<file path="src/rtl/lcd_multi_display.sv">
// HD44780 16x2 character-LCD driver: shows up to four channel values in decimal or hex.
// Owns power-up wait, controller init, sequential binary-to-BCD conversion and periodic refresh.
module lcd_multi_display #(
  parameter int NUM_CH         = 3,
  parameter int VAL_WIDTH      = 8,
  parameter int DIGITS         = 3,
  parameter int POWERUP_CYCLES = 750000,
  parameter int EN_CYCLES      = 25,
  parameter int CMD_WAIT       = 2000,
  parameter int CLEAR_WAIT     = 100000,
  parameter int REFRESH_CYCLES = 2500000
) (
  input  logic                        clock_50,
  input  logic                        reset_n,
  input  logic [NUM_CH*VAL_WIDTH-1:0] values,
  input  logic [NUM_CH-1:0]           hex_mode,
  output logic                        busy,
  output logic                        frame_done,
  output logic                        LCD_ON,
  output logic                        LCD_BLON,
  output logic                        LCD_RW,
  output logic                        LCD_EN,
  output logic                        LCD_RS,
  output logic [7:0]                  LCD_DATA
);

  typedef enum logic [2:0] {S_PWR, S_INIT, S_SNAP, S_CONV, S_FRAME, S_IDLE} state_t;
  typedef enum logic [1:0] {PH_SETUP, PH_EN, PH_WAIT} phase_t;

  localparam int BCD_W = 4 * DIGITS;
  localparam int CH_W  = (NUM_CH > 1) ? $clog2(NUM_CH) : 1;
  localparam int BIT_W = (VAL_WIDTH > 1) ? $clog2(VAL_WIDTH) : 1;

  state_t              r_state, w_state_next;
  phase_t              r_ph, w_ph_next;
  logic [31:0]         r_cnt, w_cnt_next, w_wait;
  logic [5:0]          r_idx, w_idx_next;
  logic [CH_W-1:0]     r_ch, w_ch_next;
  logic [BIT_W-1:0]    r_bit, w_bit_next;
  logic                r_en, w_en_next, r_rs, w_rs_next;
  logic [7:0]          r_data, w_data_next, w_char;
  logic                w_load, w_frame_done, w_last, w_ch_hex, w_in_bit, w_conv_done;

  logic [NUM_CH*VAL_WIDTH-1:0] r_snap_val;
  logic [NUM_CH-1:0]           r_snap_hex;
  logic [VAL_WIDTH-1:0]        w_cur_val;
  logic [BCD_W-1:0]            r_bcd, w_adj, w_bcd_step, w_hex;
  logic [BCD_W-1:0]            r_dig [NUM_CH];

  function automatic logic [7:0] glyph(input logic [3:0] d);
    return (d < 4'd10) ? 8'h30 + {4'h0, d} : 8'h37 + {4'h0, d};
  endfunction

  assign w_cur_val = VAL_WIDTH'(r_snap_val >> (int'(r_ch) * VAL_WIDTH));
  assign w_ch_hex  = 1'(r_snap_hex >> r_ch);
  assign w_in_bit  = 1'(w_cur_val >> (VAL_WIDTH - 1 - int'(r_bit)));

  // Double dabble step on a DIGITS-wide BCD register; carries out of the top digit
  // are dropped, which leaves the value modulo 10^DIGITS.
  generate
    for (genvar gi = 0; gi < DIGITS; gi++) begin : g_adj
      assign w_adj[gi*4 +: 4] = (r_bcd[gi*4 +: 4] >= 4'd5) ? r_bcd[gi*4 +: 4] + 4'd3
                                                           : r_bcd[gi*4 +: 4];
    end
    for (genvar gi = 0; gi < BCD_W; gi++) begin : g_hex
      if (gi < VAL_WIDTH) begin : g_bit
        assign w_hex[gi] = w_cur_val[gi];
      end else begin : g_zero
        assign w_hex[gi] = 1'b0;
      end
    end
  endgenerate
  assign w_bcd_step = BCD_W'({w_adj, w_in_bit});

  assign w_last      = (r_state == S_INIT) ? (r_idx == 6'd3) : (r_idx == 6'd33);
  assign w_wait      = (r_state == S_INIT && r_idx == 6'd3) ? 32'(CLEAR_WAIT) : 32'(CMD_WAIT);
  assign w_conv_done = w_ch_hex || (r_bit == BIT_W'(VAL_WIDTH - 1));

  always_comb begin
    w_state_next = r_state;
    w_ph_next    = r_ph;
    w_cnt_next   = r_cnt + 32'd1;
    w_idx_next   = r_idx;
    w_ch_next    = r_ch;
    w_bit_next   = r_bit;
    w_en_next    = r_en;
    w_load       = 1'b0;
    w_frame_done = 1'b0;
    case (r_state)
      S_PWR: begin
        if (r_cnt == 32'(POWERUP_CYCLES - 1)) begin
          w_state_next = S_INIT;
          w_ph_next    = PH_SETUP;
          w_cnt_next   = '0;
          w_idx_next   = '0;
          w_load       = 1'b1;
        end
      end
      S_INIT, S_FRAME: begin
        case (r_ph)
          PH_SETUP: begin
            w_ph_next  = PH_EN;
            w_cnt_next = '0;
            w_en_next  = 1'b1;
          end
          PH_EN: begin
            if (r_cnt == 32'(EN_CYCLES - 1)) begin
              w_ph_next  = PH_WAIT;
              w_cnt_next = '0;
              w_en_next  = 1'b0;
            end
          end
          PH_WAIT: begin
            if (r_cnt == w_wait - 32'd1) begin
              w_cnt_next = '0;
              if (!w_last) begin
                w_idx_next = r_idx + 6'd1;
                w_ph_next  = PH_SETUP;
                w_load     = 1'b1;
              end else if (r_state == S_INIT) begin
                w_state_next = S_SNAP;
              end else begin
                w_state_next = S_IDLE;
                w_frame_done = 1'b1;
              end
            end
          end
          default: w_ph_next = PH_SETUP;
        endcase
      end
      S_SNAP: begin
        w_state_next = S_CONV;
        w_ch_next    = '0;
        w_bit_next   = '0;
        w_cnt_next   = '0;
      end
      S_CONV: begin
        if (w_conv_done) begin
          w_bit_next = '0;
          if (r_ch == CH_W'(NUM_CH - 1)) begin
            w_state_next = S_FRAME;
            w_ph_next    = PH_SETUP;
            w_idx_next   = '0;
            w_cnt_next   = '0;
            w_load       = 1'b1;
          end else begin
            w_ch_next = r_ch + CH_W'(1);
          end
        end else begin
          w_bit_next = r_bit + BIT_W'(1);
        end
      end
      S_IDLE: begin
        if (r_cnt == 32'(REFRESH_CYCLES - 1)) begin
          w_state_next = S_SNAP;
          w_cnt_next   = '0;
        end
      end
      default: w_state_next = S_PWR;
    endcase
  end

  // Frame write index: 0 = line-1 address, 1..16 = line 1, 17 = line-2 address, 18..33 = line 2.
  always_comb begin
    int line_i;
    int col;
    int start;
    w_char = 8'h20;
    line_i = (w_idx_next >= 6'd17) ? 1 : 0;
    col    = (line_i == 1) ? int'(w_idx_next) - 18 : int'(w_idx_next) - 1;
    for (int k = 0; k < NUM_CH; k++) begin
      start = (k % 2) * 8;
      if ((k / 2) == line_i && col >= start && col < start + DIGITS && col < 16) begin
        w_char = glyph(4'(r_dig[k] >> (4 * (DIGITS - 1 - (col - start)))));
      end
    end
  end

  always_comb begin
    w_rs_next   = r_rs;
    w_data_next = r_data;
    if (w_load) begin
      if (w_state_next == S_INIT) begin
        w_rs_next = 1'b0;
        case (w_idx_next[1:0])
          2'd0:    w_data_next = 8'h38;
          2'd1:    w_data_next = 8'h0C;
          2'd2:    w_data_next = 8'h06;
          default: w_data_next = 8'h01;
        endcase
      end else if (w_idx_next == 6'd0) begin
        w_rs_next   = 1'b0;
        w_data_next = 8'h80;
      end else if (w_idx_next == 6'd17) begin
        w_rs_next   = 1'b0;
        w_data_next = 8'hC0;
      end else begin
        w_rs_next   = 1'b1;
        w_data_next = w_char;
      end
    end
  end

  always_ff @(posedge clock_50 or negedge reset_n) begin
    if (!reset_n) begin
      r_state <= S_PWR;
      r_ph    <= PH_SETUP;
      r_cnt   <= '0;
      r_idx   <= '0;
      r_ch    <= '0;
      r_bit   <= '0;
      r_en    <= 1'b0;
      r_rs    <= 1'b0;
      r_data  <= 8'h00;
    end else begin
      r_state <= w_state_next;
      r_ph    <= w_ph_next;
      r_cnt   <= w_cnt_next;
      r_idx   <= w_idx_next;
      r_ch    <= w_ch_next;
      r_bit   <= w_bit_next;
      r_en    <= w_en_next;
      r_rs    <= w_rs_next;
      r_data  <= w_data_next;
    end
  end

  always_ff @(posedge clock_50 or negedge reset_n) begin
    if (!reset_n) begin
      r_snap_val <= '0;
      r_snap_hex <= '0;
      r_bcd      <= '0;
      for (int k = 0; k < NUM_CH; k++) r_dig[k] <= '0;
    end else if (r_state == S_SNAP) begin
      r_snap_val <= values;
      r_snap_hex <= hex_mode;
      r_bcd      <= '0;
    end else if (r_state == S_CONV) begin
      if (w_ch_hex) begin
        r_dig[r_ch] <= w_hex;
        r_bcd       <= '0;
      end else if (w_conv_done) begin
        r_dig[r_ch] <= w_bcd_step;
        r_bcd       <= '0;
      end else begin
        r_bcd <= w_bcd_step;
      end
    end
  end

  assign busy       = (r_state != S_IDLE);
  assign frame_done = w_frame_done;
  assign LCD_ON     = 1'b1;
  assign LCD_BLON   = 1'b1;
  assign LCD_RW     = 1'b0;
  assign LCD_EN     = r_en;
  assign LCD_RS     = r_rs;
  assign LCD_DATA   = r_data;

endmodule
</file>
<file path="config.mk">
export PLATFORM = ihp-sg13g2
export DESIGN_NAME = lcd_multi_display
export DESIGN_NICKNAME = d
export VERILOG_FILES = /design/src/rtl/lcd_multi_display.sv
export SDC_FILE = /design/constraint.sdc
export NUM_CORES = 1
export LEC_CHECK = 0
export ABC_CLOCK_PERIOD_IN_PS = 3000
export BUFFER_PORTS_ARGS = -buffer_cell sg13g2_buf_2
export CAP_MARGIN = 25
export CORE_MARGIN = 20
export CORE_UTILIZATION = 35
export CTS_CLUSTER_DIAMETER = 200
export DETAILED_ROUTE_END_ITERATION = 10
export HOLD_SLACK_MARGIN = 0.12
export SYNTH_ARGS = -nofsm -noshare
export SYNTH_HDL_FRONTEND = slang
export SYNTH_SLANG_ARGS = --single-unit
</file>
<file path="constraint.sdc">
create_clock -name clock_50 -period 3 [get_ports clock_50]
set_input_delay 0.3 -clock clock_50 [delete_from_list [all_inputs] [get_ports clock_50]]
set_output_delay 0.3 -clock clock_50 [all_outputs]
set_load 0.02 [all_outputs]
</file>
==> flow_summary.yaml, run 1 <==
clock_network:
  cts_tree: "built"
  clk_pin_slew_worst_paths_ps: 30
  root_buffer: "buf_8"
  cts.sinks: 133
  htreeDepth: 5
  cts-buffers-inserted: 49
  cts_buffer_depth: 3
  clock_latency_ps: 370
setup_path:
  worstSetupPathType: "reg -> reg"
  cp-end-kind: "register"
  arrival_ps: 3070
  start_kind: "register"
  worst_ep_required_time_ps: 3240
  critPathMaxFanout: 8
routing:
  drtPass1Iterations: 5
  wl_per_cell_um: 28.5
  via_per_inst: 6.87
  num_vias: 7457
  wl_mm: 31.0
  ant_nets: 0
  initialDrtViolationCount: 419
  drc_errors: 0
synthesis:
  yosys_warnings: 1
  synth_area_leaders: "dfrbpq_1 (43%), mux2_1 (7.2%), o21ai_1 (3.6%), nor2_1 (3.3%), buf_1 (3.2%)"
  yosysTopAreaCell: "dfrbpq_1"
  synthMostInstantiatedCell: "dfrbpq_1"
  avgSynthCellArea_um2: 15.7
  ys_seq_area_share_pct: 43.1
  synth_top_flop_cell: "dfrbpq_1"
  synth_commonest_cells: "dfrbpq_1 (133), nor2_1 (68), buf_1 (67)"
  synth_comb_area_leader: "simple AND/OR/NAND/NOR gates"
  synth-seq-cells: 133
  synth_compound_area_share_pct: 12.9
  ys_types: 37
  synth_mux_area_share_pct: 7.70
  netlist_area_mm2: 0.0151
  yosys.area_share.simple_pct: 25.6
  synthXorXnorAreaFrac_pct: 3.36
  synth_top_area_share_pct: 43.1
  synth_cells: 964
global_routing:
  busiest_layer: "Metal2"
  use_metal4_pct: 0.0639
  use_metal3_pct: 10.3
  use_metal2_pct: 16.8
  grt_pass1_vias: 7270
  track_usage_pct: 6.62
  grt_pass1_wl_mm: 48.0
  grt_overflow: 0
  antenna_found_initial: 0
  grt_max_degree: 17
layout:
  fill_cells: 2561
  diodes: 0
  final_area_mm2: 0.0173
  syn_to_final_growth_pct: 14.5
  nNetsFinal: 1112
  regArea_mm2: 0.00652
  multi_input_area_mm2: 0.00750
  drive_gt1_share_pct: 10.2
place:
  gp_congestion: 0.512
  dp_hpwl_mm: 23.6
  port_buffers: 40
  placed_area_mm2: 0.0153
power:
  fin_total_pwr_mw: 4.71
  p_leak_nw: 1670
  power.density_mw_per_mm2: 272
  vdd_drop_max_mv: 2.04
sta:
  hold-worst-slack_ps: 284
  worst_clock_skew_ps: 7.31
  min_period_ps: 2820
  slew_headroom_pct: 85.7
  fanout_violations: 1
  finalSetupViolCount: 0
  finalCritPeriodShare_pct: 94.1
  timing.fmax_mhz: 354
  tightest_slew_ps: 358
  hold_viol: 0
  drv_slew: 0
floorplanning:
  die_h_um: 248
  nWellTaps: 0
  row_count: 54
  dieArea_mm2: 0.0615
  io-pin-count: 44
  die_x_um: 248
  fp.coreArea_mm2: 0.0423
  initial_core_util_pct: 35.8
flow_run:
  timing.max_cap.violations: 0
worst_hold_path:
  min_path_type: "reg -> reg"
outcome:
  violations: "max-fanout violations"
  outcome: "complete, but fails checks"
[area by class of cell]
class,instances,area share [%]
Multi-Input combinational cell,693,43.3
Sequential cell,133,37.6
Timing Repair Buffer,168,9.02
Clock buffer,49,8.68
Inverter,35,1.10
Clock inverter,5,0.157
Tie cell,3,0.126
[timing repair]
item,4_1_cts,5_1_grt
resized for setup,0,6
hold endpoints to repair,26,1
setup buffers,0,9
hold buffers,26,1
endpoints found under the setup margin,0,5
[cell families after synthesis]
| group | after synthesis |
|---|---|
| and+or+nand+nor | 411 |
| AOI/OAI and AO/OA | 185 |
| DFF | 133 |
| buffers and inverters | 136 |
| other | 2 |
| xor gates and xnor gates | 35 |
| muxes | 62 |
[final timing paths]
kind                                                end  slack [ps]               startpoint  cells after the start
worst max-delay path            LCD_DATA[6]$_DFFE_PN0P_         180      r_cnt[24]$_DFF_PN0_                     14
worst min-delay path            LCD_DATA[6]$_DFFE_PN0P_         280  LCD_DATA[6]$_DFFE_PN0P_                      2
worst max register to register  LCD_DATA[6]$_DFFE_PN0P_         180      r_cnt[24]$_DFF_PN0_                     14
worst min register to register  LCD_DATA[6]$_DFFE_PN0P_         280  LCD_DATA[6]$_DFFE_PN0P_                      2
max in group asynchronous         r_dig[20]$_DFFE_PN0P_        2010                  reset_n                      5
min in group asynchronous          r_dig[0]$_DFFE_PN0P_         330                  reset_n                      2
[sequential cells by signal (all words and copies together), names as in the netlist, 2 cells and up]
| signal | flops |
|---|---|
| LCD_DATA | 8 |
| r_bcd | 12 |
| r_bit | 3 |
| r_ch | 2 |
| r_cnt | 32 |
| r_dig | 36 |
| r_idx | 6 |
| r_ph | 2 |
| r_snap_hex | 3 |
| r_snap_val | 24 |
| r_state | 3 |
[power breakdown]
part	internal (mW)	total, mW	switching (mW)
clock	1.58	2.25	0.661
sequential	2.40	2.40	0
combinational	0.0324	0.0652	0.0327
[stage by stage]
stage / setup slack [ps] / std cells / util [%] / setup TNS [ps]
6_report: 176 / 1086 / 40.9 / 0
3_3_place_gp: 236 / 996 / 36.0 / 0
2_1_floorplan: 565 / 965 / - / 0
5_1_grt: -13.0 / 1086 / 40.9 / -23.2
4_1_cts: 172 / 1076 / 40.7 / 0
3_5_place_dp: 200 / 996 / 36.0 / 0
[metal layers]
metal	share of wire [%]	vias up	wire length (um)
Metal1	-	3736	-
Metal2	52	3493	16200
Metal3	44	226	13500
Metal4	4.1	2	1270
Metal5	0.097	-	30
[cells in the final DEF (no fill, tap or decap), types with 3 or more instances in the layout]
cell type	netlist	routed
nand2_1	58	58
buf_1	67	93
buf_2	20	46
xnor2_1	15	15
dlygate4sd3_1	0	27
nor2_1	68	68
nor2b_1	36	36
nand2b_1	20	20
or2_1	6	6
and3_1	10	10
a221oi_1	17	17
nand3_1	34	34
nand4_1	41	41
buf_16	0	16
nor4_1	11	11
buf_8	6	33
o21ai_1	60	60
a21oi_1	44	44
xor2_1	20	20
and4_1	19	19
inv_1	35	40
nor3_1	41	40
mux2_1	60	58
nor3_2	2	3
dfrbpq_1	133	133
nor4_2	5	5
nand3b_1	3	3
and2_1	44	43
or3_1	9	9
a21o_1	31	31
a22oi_1	32	32
[worst max-delay path, stage by stage, from the launching register on]
cell	delay, ps
dfrbpq_1	220
nor4_2	250
nand3_1	140
buf_4	110
nor4_2	240
and2_2	190
and4_1	270
o21ai_1	190
buf_1	180
nand4_1	90
and4_1	210
a21oi_1	140
a221oi_1	250
nor2b_1	150
o21ai_1	60
Note: power is estimated with default switching activity, not from simulation.
==> run 2: changes to the inputs <==
PLACE_DENSITY = 0.52   (was default)
SLEW_MARGIN = 40   (was default)
==> flow_summary.yaml, run 2 (synthesized netlist as in run 1, its figures left out) <==
power:
  power.density_mw_per_mm2: 270
  p_int_mw: 4.01
  p_seq_share_pct: 50.8
  vdd_drop_max_mv: 2.74
  power.share.clock_pct: 47.8
  p_leak_nw: 1660
  switching_power_mw: 0.701
  fin_total_pwr_mw: 4.71
  combPwrFrac_pct: 1.4
  p_sw_share_pct: 14.9
sta:
  worst_clock_skew_ps: 17.9
  hold_viol: 0
  slew_headroom_pct: 84.2
  fin_setup_tns_ps: 0
  min_period_ps: 2770
  fanout_violations: 1
  timing.fmax_mhz: 361
  hold-worst-slack_ps: 149
  finalSetupViolCount: 0
  tightest_slew_ps: 396
  fin_ws_ps: 233
  rsz0062_at_grt: "no"
  finalCritPeriodShare_pct: 92.2
  drv_slew: 0
place:
  placed_cells: 997
  gp_congestion: 0.501
  port_buffers: 40
  dp_hpwl_mm: 24.6
  placed_area_mm2: 0.0153
  pre_cts_ws_ps: 112
layout:
  fill_cells: 2587
  final_cell_mix: "dfrbpq_1 (132), buf_1 (96), nor2_1 (68)"
  regMostFlops: "r_dig"
  final_area_mm2: 0.0174
  instances_no_fill: 1098
  largest_register_ffs: 36
  reg.largest.list: "r_dig x36, r_cnt x32, r_snap_val x24"
  postLayoutCoreUtil_pct: 41.2
  diodes: 0
  final_common_cell: "dfrbpq_1"
  syn_to_final_growth_pct: 15.2
  nNetsFinal: 1124
  drive_gt1_share_pct: 10.8
setup_path:
  ff2ff_path_depth: 14
  worstSetupPathType: "reg -> reg"
  critPathMaxFanout: 8
  arrival_ps: 3000
  cp-end-kind: "register"
  worst_ep_required_time_ps: 3240
  start_kind: "register"
outcome:
  violations: "max-fanout violations"
  outcome: "complete, but fails checks"
worst_hold_path:
  min_path_type: "in -> async"
routing:
  ant_nets: 0
  wl_metal3_mm: 14.7
  dr_wl_metal4_um: 991
  num_vias: 7363
  via_per_inst: 6.71
  wl_mm: 32.2
  drt-metal2-wl_mm: 16.5
  drtPass1Iterations: 4
  initialDrtViolationCount: 467
  wl_per_cell_um: 29.3
  drc_errors: 0
floorplanning:
  nWellTaps: 0
  die_h_um: 248
  die_x_um: 248
  io-pin-count: 44
  dieArea_mm2: 0.0615
  row_count: 54
  initial_core_util_pct: 35.8
  fp.coreArea_mm2: 0.0423
global_routing:
  grt_pass1_wl_mm: 50.2
  antenna_found_initial: 0
  grt_max_degree: 17
  grt_pass1_vias: 7464
  track_usage_pct: 6.96
  grt_overflow: 0
clock_network:
  cts-buffers-inserted: 49
  htreeDepth: 5
  cts_tree: "built"
  root_buffer: "buf_8"
  clock_latency_ps: 370
  clk_pin_slew_worst_paths_ps: 30
  cts.sinks: 133
  cts_buffer_depth: 3
flow_run:
  timing.max_cap.violations: 0
run 2: changes by cell type in the layout (fill, tap and decap cells not counted):
| cell | before | now |
|---|---|---|
| buf_1 | 93 | 96 |
| buf_2 | 46 | 52 |
| buf_4 | 2 | 5 |
| dfrbpq_1 | 133 | 132 |
| dfrbpq_2 | 0 | 1 |
| mux2_1 | 58 | 60 |
| mux2_2 | 2 | 0 |
run 2: what timing repair did:
action,in CTS,in global routing
resized for setup,0,7
setup endpoints to repair,0,7
setup buffers,0,20
endpoints found under the hold margin,27,0
hold buffers,27,0
run 2: path summary, 6_finish.rpt:
| kind | startpoint | end | slack, ps |
|---|---|---|---|
| worst min register to register | LCD_DATA[7]$_DFFE_PN0P_ | LCD_DATA[7]$_DFFE_PN0P_ | 280 |
| worst min-delay path | reset_n | r_snap_val[17]$_DFFE_PN0P_ | 150 |
| worst max-delay path | r_idx[2]$_DFF_PN0_ | LCD_DATA[6]$_DFFE_PN0P_ | 230 |
| max in group asynchronous | reset_n | r_ch[0]$_DFFE_PN0P_ | 2030 |
| worst max register to register | r_idx[2]$_DFF_PN0_ | LCD_DATA[6]$_DFFE_PN0P_ | 230 |
| min in group clock_50 | LCD_DATA[7]$_DFFE_PN0P_ | LCD_DATA[7]$_DFFE_PN0P_ | 280 |
run 2: worst max-delay path, stage by stage (launching register included):
cell and delay [ps]:
dfrbpq_1 230, nor3_2 170, nand4_1 220, mux2_1 280, nand4_1 200, a22oi_1 240
buf_1 130, nor3_2 40, buf_1 160, a22oi_1 140, nand4_1 270, nor2b_1 150
a221oi_1 210, nor2b_1 150, o21ai_1 60
run 2: final cells by class:
type                    instances  area [um^2]  share of cell area, %
clock buffers                  49         1500                   8.62
clock inverters                 5         27.2                  0.156
inverters                      35          191                   1.09
multi-input cells             693         7500                   43.0
flip-flops and latches        133         6520                   37.4
tie cells                       3         21.8                  0.125
repair buffers                180         1680                   9.64
run 2: metal layers:
| metal | vias to the layer above | track usage [%] | share of wire, % |
|---|---|---|---|
| Metal3 | 162 | 11.4 | 46 |
| Metal2 | 3444 | 16.9 | 51 |
| Metal4 | 0 | 0.156 | 3.1 |
| Metal1 | 3757 | - | - |
| Metal5 | - | 0 | 0 |
run 2: power by group through the flow:
stage	logic [mW]	clock network [mW]	registers [mW]
floorplan	0.00233	0	2.42
global placement	0.0437	0	2.42
detailed placement	0.0442	0	2.42
CTS	0.0658	2.28	2.40
global route	0.0706	2.38	2.39
finish	0.0651	2.25	2.40
